==> config.mk <==
export PLATFORM = ihp-sg13g2
export DESIGN_NAME = shift_left_1
export DESIGN_NICKNAME = d
export VERILOG_FILES = /design/src/rtl/shift_left_1.sv
export SDC_FILE = /design/constraint.sdc
export NUM_CORES = 1
export LEC_CHECK = 0
export BUFFER_PORTS_ARGS = -buffer_cell sg13g2_buf_1
export CAP_MARGIN = 10
export CORE_AREA = 25 25 183 155
export CTS_CLUSTER_DIAMETER = 30
export CTS_CLUSTER_SIZE = 8
export DETAILED_ROUTE_END_ITERATION = 10
export DIE_AREA = 0 0 208 180
export GPL_ROUTABILITY_DRIVEN = 0
export PLACE_DENSITY_LB_ADDON = 0.08
export SETUP_SLACK_MARGIN = 0.2
export SLEW_MARGIN = 15
export SYNTH_ARGS = -nofsm -noshare
export SYNTH_HDL_FRONTEND = slang
export SYNTH_SLANG_ARGS = --single-unit
==> constraint.sdc <==
create_clock -name clk -period 1.8 [get_ports clk]
set_clock_uncertainty 0.05 [all_clocks]
set_input_delay 0.36 -clock clk [delete_from_list [all_inputs] [get_ports clk]]
set_output_delay 0.36 -clock clk [all_outputs]
set_load 0.01 [all_outputs]
==> src/rtl/shift_left_1.sv <==
// Shift-left-by-one with a 2-entry in-order result buffer and valid/ready handshakes on both sides.
// Optional carry_out/overflow flag outputs are compiled in when SHL1_FLAGS_EN is defined.
module shift_left_1 #(
  parameter int WIDTH = 64
) (
  input  logic             clk,
  input  logic             rst_n,
  input  logic [WIDTH-1:0] in,
  input  logic             in_valid,
  output logic             in_ready,
  output logic [WIDTH-1:0] out,
  output logic             out_valid,
  input  logic             out_ready
`ifdef SHL1_FLAGS_EN
  ,
  output logic             carry_out,
  output logic             overflow
`endif
);

`ifdef SHL1_FLAGS_EN
  localparam int ENT_W = WIDTH + 2;
`else
  localparam int ENT_W = WIDTH;
`endif

  function automatic logic [WIDTH-1:0] shl1(input logic [WIDTH-1:0] v);
    return v << 1;
  endfunction

`ifdef SHL1_FLAGS_EN
  // Entry layout: {carry, overflow, data}; flags come from the operand before shifting.
  function automatic logic [ENT_W-1:0] make_entry(input logic [WIDTH-1:0] v);
    return {v[WIDTH-1], v[WIDTH-1] ^ v[WIDTH-2], shl1(v)};
  endfunction
`else
  function automatic logic [ENT_W-1:0] make_entry(input logic [WIDTH-1:0] v);
    return shl1(v);
  endfunction
`endif

  logic [1:0]       count;
  logic [1:0]       count_nxt;
  logic             accept;
  logic             deliver;
  logic [ENT_W-1:0] ent_p0;
  logic [ENT_W-1:0] ent_p1;
  logic [ENT_W-1:0] ent_new;

  assign out_valid = (count != 2'd0);
  assign accept    = in_valid && in_ready;
  assign deliver   = out_valid && out_ready;
  assign ent_new   = make_entry(in);

  always_comb begin
    count_nxt = count;
    case ({accept, deliver})
      2'b10:   count_nxt = count + 2'd1;
      2'b01:   count_nxt = count - 2'd1;
      default: count_nxt = count;
    endcase
  end

  always_ff @(posedge clk) begin
    if (!rst_n) begin
      count    <= 2'd0;
      in_ready <= 1'b0;
    end else begin
      count    <= count_nxt;
      in_ready <= (count_nxt != 2'd2);
    end
  end

  // Buffer stage: ent_p0 is the oldest entry; a new entry lands in the slot just past the survivors.
  always_ff @(posedge clk) begin
    if (deliver)
      ent_p0 <= ent_p1;
    if (accept) begin
      if (count_nxt == 2'd1)
        ent_p0 <= ent_new;
      else
        ent_p1 <= ent_new;
    end
  end

  // Output stage: contents are don't-care when empty, so everything is gated by out_valid.
  assign out = out_valid ? ent_p0[WIDTH-1:0] : '0;
`ifdef SHL1_FLAGS_EN
  assign carry_out = out_valid ? ent_p0[WIDTH+1] : 1'b0;
  assign overflow  = out_valid ? ent_p0[WIDTH]   : 1'b0;
`endif

endmodule

==> metrics.md, run 1 <==
| Metric | Value |
|---|---|
| CP max FO | `8` |
| # hold bufs at CTS | `0` |
| CTS buffer count | `49` |
| H-tree depth | `5` |
| Vias in the first global route | `5055` |
| Maximum clock frequency | `0.653 GHz` |
| Status | `finished with violations` |
| Yosys reg bits | `130` |
| Die area | `37400 um^2` |
| IO buf count | `132` |
| Tap cells | `0` |
| Count of different cell masters after synthesis | `24` |
| Setup TNS | `0 ns` |
| Area of the core | `20200 um^2` |
| Antenna diodes | `0` |
| Die Height | `180 um` |
| GR Layer Usage Metal3 | `0.120` |
| Vias | `4751` |
| DRC | `0` |
| Initial antenna violation count | `0` |
| Critical Path Start Type | `flip-flop` |
| Clock transition at the registers of the reported paths | `0.02 ns` |
| I/O pins | `134` |
| Worst-Skew Late Latency | `0.36 ns` |
| Relative slew margins | `0.809` |
| Most common cell after layout, fill and taps aside | `buf_1` |
| CP Class | `reg2out` |
| All-Layer GR Usage | `0.0816` |
| Metal3 routed WL | `9.30 mm` |
| Post-synthesis average cell area | `20.3 um^2` |
| Wl on Metal2 | `13.2 mm` |
| Metal4 usage | `0.000459` |
| Pins over their fanout limit | `1` |
| Max-cap violations | `0` |
| Setup violators final | `0` |
| Drt initial violations | `202` |
| Pre-Repair DR Iteration Count | `4` |
| Final wirelength | `22.8 mm` |
| First-pass GRT wire length | `35.0 mm` |
| VDD IR max | `7.75 mV` |
| Hold_ws | `0.115 ns` |
| GR Overflow Total | `0` |
| CTS Sinks | `130` |
| Failing checks | `fanout limit` |
| Die width | `208 um` |
| Max Buffers Root-to-Sink | `3` |
| Metal4 WL | `276 um` |
| Final min period | `1.53 ns` |
| Fraction of layout cells with a size suffix above 1 | `0.179` |
| Fill count | `889` |
| Top Usage Layer GRT | `Metal2` |
| Sequential area share after synthesis | `0.542` |
| Arr. time, crit path | `1.12 ns` |
| Post-DP HPWL | `17.2 mm` |
| Unrepaired setup endpoints after global routing | `yes` |
| Starting density of the core | `0.581` |
| Most frequent cells in the layout | `buf_1, tiehi, and2_1, dfrbpq_1, o21ai_1` |
| Cells after synthesis | `580` |
| CTS Root Cell | `buf_8` |
| Synthesized area | `11800 um^2` |
| TritonCTS clock tree | `done` |
| Metal2 usage | `0.215` |
| Ys Warns | `1` |
| Fin nets | `984` |
| Final period utilization | `0.851` |
| Hold Fails Final Rpt | `0` |
| Hold WC Path Type | `in2reg` |
| Critical path data required time | `1.39 ns` |
| Post-DRT Antenna Nets | `0` |
| Slew Viols, Final | `0` |
| Pwr per Cell Area | `767 nW/um^2` |
| Area Growth Syn to Fin | `27.4%` |
| Leak | `0.444 uW` |
| Vias per std cell | `5.19` |
| # rows | `34` |
| Worst Tran Pin Value | `0.479 ns` |
| Largest net degree at the start of global routing | `17` |
| WL per Instance | `24.9 um` |
| CP Capture Type | `output port` |
[synthesized netlist by cell type, drive strengths merged]
library cell | number | area, um^2
nand3 | 1 | 9.07
tiehi | 1 | 7.26
nand2b | 1 | 9.07
inv | 2 | 10.9
or2 | 1 | 9.07
a21oi | 64 | 902
buf | 46 | 922
o21ai | 66 | 599
nor2b | 1 | 12.7
nand2 | 65 | 472
and3 | 2 | 25.4
and2 | 130 | 1180
mux2 | 63 | 1140
nor4 | 1 | 10.9
xnor2 | 2 | 29.0
nor3 | 4 | 43.5
dfrbpq | 130 | 6370
[worst max-delay path: stages, from the launching register on]
cell and delay, ns:
dfrbpq_2 0.20, or2_2 0.19, buf_8 0.11, buf_4 0.09
and2_1 0.08, buf_2 0.08
[layout make-up]
| type | count | area (um^2) | area share |
|---|---|---|---|
| Clock buffer | 49 | 1500 | 0.100 |
| Tie cell | 130 | 943 | 0.0630 |
| Sequential cell | 130 | 6370 | 0.425 |
| Clock inverter | 2 | 10.9 | 0.000727 |
| Multi-Input combinational cell | 401 | 4450 | 0.297 |
| Inverter | 2 | 10.9 | 0.000727 |
| Timing Repair Buffer | 202 | 1690 | 0.113 |
[cells by family after synthesis]
| family | count (synthesis) | synth area share |
|---|---|---|
| muxes | 63 | 0.0973 |
| other | 1 | 0.000617 |
| AOI/OAI and AO/OA | 130 | 0.128 |
| DFF | 130 | 0.542 |
| buffers and inverters | 48 | 0.0793 |
| and+or+nand+nor | 206 | 0.151 |
| xor gates and xnor gates | 2 | 0.00247 |
[flip-flops by register name (all words and copies together) (netlist names)]
name / flops
count: 2
ent_p0: 64
in_ready: 1
ent_p1: 63
[per-stage QoR]
step                      cell area [um^2]   util  setup slack, ns  total power (uW)  cells
after detailed placement             13200  0.654            0.240              7720    858
after floorplan                      12700      -            0.667              7300    709
after CTS                            14800  0.732            0.185             11500    910
after global routing                 15000  0.740            0.181             12000    916
after global placement               13200  0.653            0.277              7600    856
final                                15000  0.740            0.268             11500    916
[power breakdown]
part	switching, uW	internal (uW)
registers	449	5540
logic	823	992
clock network	1040	2630
total	2320	9170
[layer usage]
layer   vias up  part of all wire
Metal2     2109              0.58
Metal4        0             0.012
Metal1     2593                 -
Metal3       49              0.41
Metal5        -                 0
[path summary, 6_finish.rpt]
kind                                start         end  slack, ns  cells after the start
worst min-delay path               in[58]  ent_p0[59]       0.11                      3
worst max register to register   count[0]  ent_p0[44]       0.35                      6
worst max-delay path             count[0]     out[49]       0.27                      5
worst min register to register  ent_p0[0]   ent_p0[0]       0.23                      2
[what timing repair did]
item	CTS	global route
setup buffers	1	6
gates resized for setup	16	36
pin swaps	1	2
endpoints found under the setup margin	58	46
No activity file was read; power rests on OpenSTA's default activity.
==> run 2: changes to the inputs <==
--- a/config.mk
+++ b/config.mk
@@ -14,6 +14,7 @@
 export DIE_AREA = 0 0 208 180
 export GPL_ROUTABILITY_DRIVEN = 0
 export PLACE_DENSITY_LB_ADDON = 0.08
+export RECOVER_POWER = 50
 export SETUP_SLACK_MARGIN = 0.2
 export SLEW_MARGIN = 15
 export SYNTH_ARGS = -nofsm -noshare
==> metrics.md, run 2 (synthesis results as in run 1) <==
| Metric | Value |
|---|---|
| Vias per std cell | `5.19` |
| Cells after DPL | `858` |
| Worst hold endpoint | `ent_p0[59]` |
| Critical path data required time | `1.39 ns` |
| Post-layout util | `0.734` |
| First-pass GRT wire length | `35.0 mm` |
| Setup TNS | `0 ns` |
| Pins over their fanout limit | `1` |
| Area of the core | `20200 um^2` |
| Arr. time, crit path | `1.16 ns` |
| Most flops, register | `ent_p0` |
| Max reg flops | `64` |
| R2r setup slk | `0.30 ns` |
| GR Overflow Total | `0` |
| Unrepaired setup endpoints after global routing | `yes` |
| Worst Reg-to-Reg Cells | `8` |
| Vias in the first global route | `5055` |
| Final wirelength | `22.8 mm` |
| Hold Fails Final Rpt | `0` |
| Worst Tran Pin Value | `0.391 ns` |
| Pwr per Cell Area | `769 nW/um^2` |
| Max-cap violations | `0` |
| Post-route insts no fill | `916` |
| Hold_sp | `in[58]` |
| CP Class | `reg2out` |
| Relative slew margins | `0.844` |
| Post-DP HPWL | `17.2 mm` |
| VDD IR max | `7.28 mV` |
| Area Growth Syn to Fin | `26.4%` |
| Starting density of the core | `0.581` |
| Die Height | `180 um` |
| Final min period | `1.57 ns` |
| Slew Viols, Final | `0` |
| Die width | `208 um` |
| Hold depth | `3` |
| I/O pins | `134` |
| R2R Path Start | `count[0]` |
| Final period utilization | `0.870` |
| Most common cell after layout, fill and taps aside | `buf_1` |
| Fin nets | `984` |
| Drt initial violations | `180` |
| H-tree depth | `5` |
| Die area | `37400 um^2` |
| Top Registers | `ent_p0: 64 flops, ent_p1: 63 flops, count: 2 flops` |
| Max Buffers Root-to-Sink | `3` |
| Hold WC Path Type | `in2reg` |
| Failing checks | `fanout limit` |
| Critical Path Start Type | `flip-flop` |
| CTS buffer count | `49` |
| # hold bufs at CTS | `0` |
| WL per Instance | `24.8 um` |
| Initial antenna violation count | `0` |
| Pre-Repair DR Iteration Count | `4` |
| Hold_ws | `0.116 ns` |
| Leak | `0.447 uW` |
| Largest net degree at the start of global routing | `17` |
| DRC | `0` |
| Fraction of layout cells with a size suffix above 1 | `0.154` |
| CTS Sinks | `130` |
| Worst-Skew Late Latency | `0.36 ns` |
| Status | `finished with violations` |
| Post-DRT Antenna Nets | `0` |
| Clock transition at the registers of the reported paths | `0.03 ns` |
| Post-layout instance area | `14900 um^2` |
| Antenna diodes | `0` |
| Most frequent cells in the layout | `buf_1, dfrbpq_1, tiehi` |
| Setup violators final | `0` |
| CP Capture Type | `output port` |
| IO buf count | `132` |
| Vias | `4754` |
| TritonCTS clock tree | `done` |
| DP Area | `13200 um^2` |
| Tap cells | `0` |
| # rows | `34` |
| Maximum clock frequency | `0.639 GHz` |
| All-Layer GR Usage | `0.0816` |
| CP max FO | `8` |
| Reg-to-Reg End | `ent_p0[4]` |
| CTS Root Cell | `buf_8` |
==> run 2: final cells by class <==
class                   instances  area, um^2
clock buffers                  49        1500
clock inverters                 2        10.9
repair buffers                202        1650
tie cells                     130         943
inverters                       2        10.9
fillers                       905        5380
multi-input cells             401        4370
flip-flops and latches        130        6370
==> run 2: stage by stage <==
| step | worst slack, ns | power [uW] |
|---|---|---|
| 2_1_floorplan | 0.667 | 7300 |
| 3_3_place_gp | 0.277 | 7600 |
| 3_5_place_dp | 0.240 | 7720 |
| 4_1_cts | 0.185 | 11500 |
| 5_1_grt | 0.130 | 11900 |
| 6_report | 0.235 | 11400 |
==> run 2: repair_timing <==
item | in CTS | in global routing
pin swaps | 1 | 2
setup buffers | 1 | 6
setup endpoints to repair | 58 | 46
resized for setup | 16 | 36
==> run 2: where the power goes <==
group	total, uW	switching, uW	internal (uW)
combinational	1780	809	970
sequential	5980	434	5540
clock	3680	1040	2630
==> run 2: worst max-delay path by stage <==
stage | startpoint | to | cells past startpoint
6_report | count[0] | out[49] | 5
5_1_grt | count[0] | out[21] | 5
4_1_cts | count[0] | out[20] | 5
3_5_place_dp | out_ready | ent_p0[40] | 7
3_3_place_gp | out_ready | ent_p0[39] | 7
2_1_floorplan | count[1] | out[10] | 6
==> run 2: metal layers <==
| metal | part of all wire | global-route usage | wire (um) |
|---|---|---|---|
| Metal2 | 0.57 | 0.215 | 12900 |
| Metal3 | 0.41 | 0.120 | 9300 |
| Metal4 | 0.024 | 0.000459 | 556 |
| Metal5 | 0.00040 | 0 | 9 |
==> run 2: critical path, cell delays in order, from the launching register on <==
cell and delay (ns):
dfrbpq_1 0.23, or2_2 0.16, buf_8 0.11, buf_4 0.11, and2_1 0.09, buf_2 0.08
==> run 3: changes to the inputs <==
--- a/config.mk
+++ b/config.mk
@@ -13,7 +13,7 @@
 export DETAILED_ROUTE_END_ITERATION = 10
 export DIE_AREA = 0 0 208 180
 export GPL_ROUTABILITY_DRIVEN = 0
-export PLACE_DENSITY_LB_ADDON = 0.08
+export PLACE_DENSITY = 0.86
 export RECOVER_POWER = 50
 export SETUP_SLACK_MARGIN = 0.2
 export SLEW_MARGIN = 15
==> metrics.md, run 3 (synthesis results as in run 1) <==
| Metric | Value |
|---|---|
| # rows | `34` |
| Drt initial violations | `215` |
| Most frequent cells in the layout | `buf_1, dfrbpq_1, tiehi` |
| CTS Sinks | `130` |
| Clock transition at the registers of the reported paths | `0.02 ns` |
| Unrepaired setup endpoints after global routing | `no` |
| # hold bufs at CTS | `0` |
| R2R Path Start | `count[0]` |
| Slew Viols, Final | `0` |
| Pwr per Cell Area | `775 nW/um^2` |
| Area Growth Syn to Fin | `25.9%` |
| Max Buffers Root-to-Sink | `3` |
| Pre-Repair DR Iteration Count | `4` |
| Area of the core | `20200 um^2` |
| Post-DRT Antenna Nets | `0` |
| Worst-Skew Late Latency | `0.36 ns` |
| Max-cap violations | `0` |
| Initial antenna violation count | `0` |
| H-tree depth | `5` |
| Vias | `4911` |
| Final min period | `1.58 ns` |
| Hold WC Path Type | `in2reg` |
| Crit path from | `count[0]` |
| Max reg flops | `64` |
| Worst Tran Pin Value | `0.487 ns` |
| Relative slew margins | `0.806` |
| Most common cell after layout, fill and taps aside | `buf_1` |
| Fin nets | `981` |
| I/O pins | `134` |
| All-Layer GR Usage | `0.0848` |
| Pins over their fanout limit | `1` |
| Top Registers | `ent_p0: 64 flops, ent_p1: 63 flops, count: 2 flops` |
| Maximum clock frequency | `0.631 GHz` |
| Setup violators final | `0` |
| IO buf count | `132` |
| Antenna diodes | `0` |
| Failing checks | `fanout limit` |
| TritonCTS clock tree | `done` |
| CP Capture Type | `flip-flop` |
| Leak | `0.455 uW` |
| CTS Root Cell | `buf_8` |
| DRC | `0` |
| CP max FO | `8` |
| Die width | `208 um` |
| Status | `finished with violations` |
| Setup bufs post-CTS | `0` |
| Die Height | `180 um` |
| Fraction of layout cells with a size suffix above 1 | `0.136` |
| Hold_ws | `0.120 ns` |
| Setup TNS | `0 ns` |
| Vias in the first global route | `5088` |
| Die area | `37400 um^2` |
| Starting density of the core | `0.581` |
| Final wirelength | `23.6 mm` |
| Vias per std cell | `5.38` |
| Critical path data required time | `1.98 ns` |
| CP Class | `reg2reg` |
| Post-DP HPWL | `18.0 mm` |
| Most flops, register | `ent_p0` |
| Arr. time, crit path | `1.76 ns` |
| CTS buffer count | `49` |
| Hold_sp | `in[58]` |
| Hold Fails Final Rpt | `0` |
| Largest net degree at the start of global routing | `17` |
| First-pass GRT wire length | `36.3 mm` |
| WL per Instance | `25.8 um` |
| Tap cells | `0` |
| GR Overflow Total | `0` |
| VDD IR max | `7.34 mV` |
| Critical Path Start Type | `flip-flop` |
| Final period utilization | `0.880` |
-- run 3: changes by cell type in the layout (fill, tap and decap cells not counted), sizes merged --
cell	previous run	this run
buf	251	248
-- run 3: per-layer routing --
metal / GRT usage / wire, um
Metal2: 0.229 / 14100
Metal3: 0.120 / 9160
Metal4: 0.000918 / 342
Metal5: 0 / 0
-- run 3: path summary, 6_finish.rpt --
| check | to | slack (ns) | cells after the start |
|---|---|---|---|
| hold reg to reg | ent_p0[0] | 0.23 | 2 |
| setup reg to reg | ent_p0[60] | 0.22 | 6 |
| setup / recovery | ent_p0[60] | 0.22 | 6 |
| hold / removal | ent_p0[59] | 0.12 | 3 |
-- run 3: area by class of cell --
class / instances / area [um^2]
multi-input combinational: 401 / 4410
clock buffer: 49 / 1500
fill: 876 / 5440
timing repair buffer: 199 / 1540
tie: 130 / 943
sequential: 130 / 6370
clock inverter: 2 / 10.9
inverter: 2 / 10.9
-- run 3: through the flow --
step	util	cells	power (uW)	worst slack [ns]	instance area [um^2]
final	0.731	913	11500	0.216	14800
after global placement	0.655	862	7600	0.314	13300
after detailed placement	0.655	862	7750	0.225	13300
after CTS	0.732	913	11500	0.220	14800
after floorplan	-	709	7300	0.667	12700
after global routing	0.731	913	11900	0.107	14800
-- run 3: where the power goes --
part / switching (uW) / internal [uW] / total [uW]
logic: 836 / 935 / 1770
clock network: 1050 / 2630 / 3690
registers: 466 / 5540 / 6010
total: 2360 / 9110 / 11500
-- run 3: worst max-delay path: stages (launching register included) --
cell      delay, ns
dfrbpq_1       0.22
o21ai_1        0.42
buf_1          0.30
buf_1          0.19
and2_1         0.14
a21oi_2        0.03
o21ai_1        0.10
-- run 3: what timing repair did --
item,in CTS,in global routing
pin swaps,0,1
gates resized for setup,14,10
setup endpoints to repair,62,52
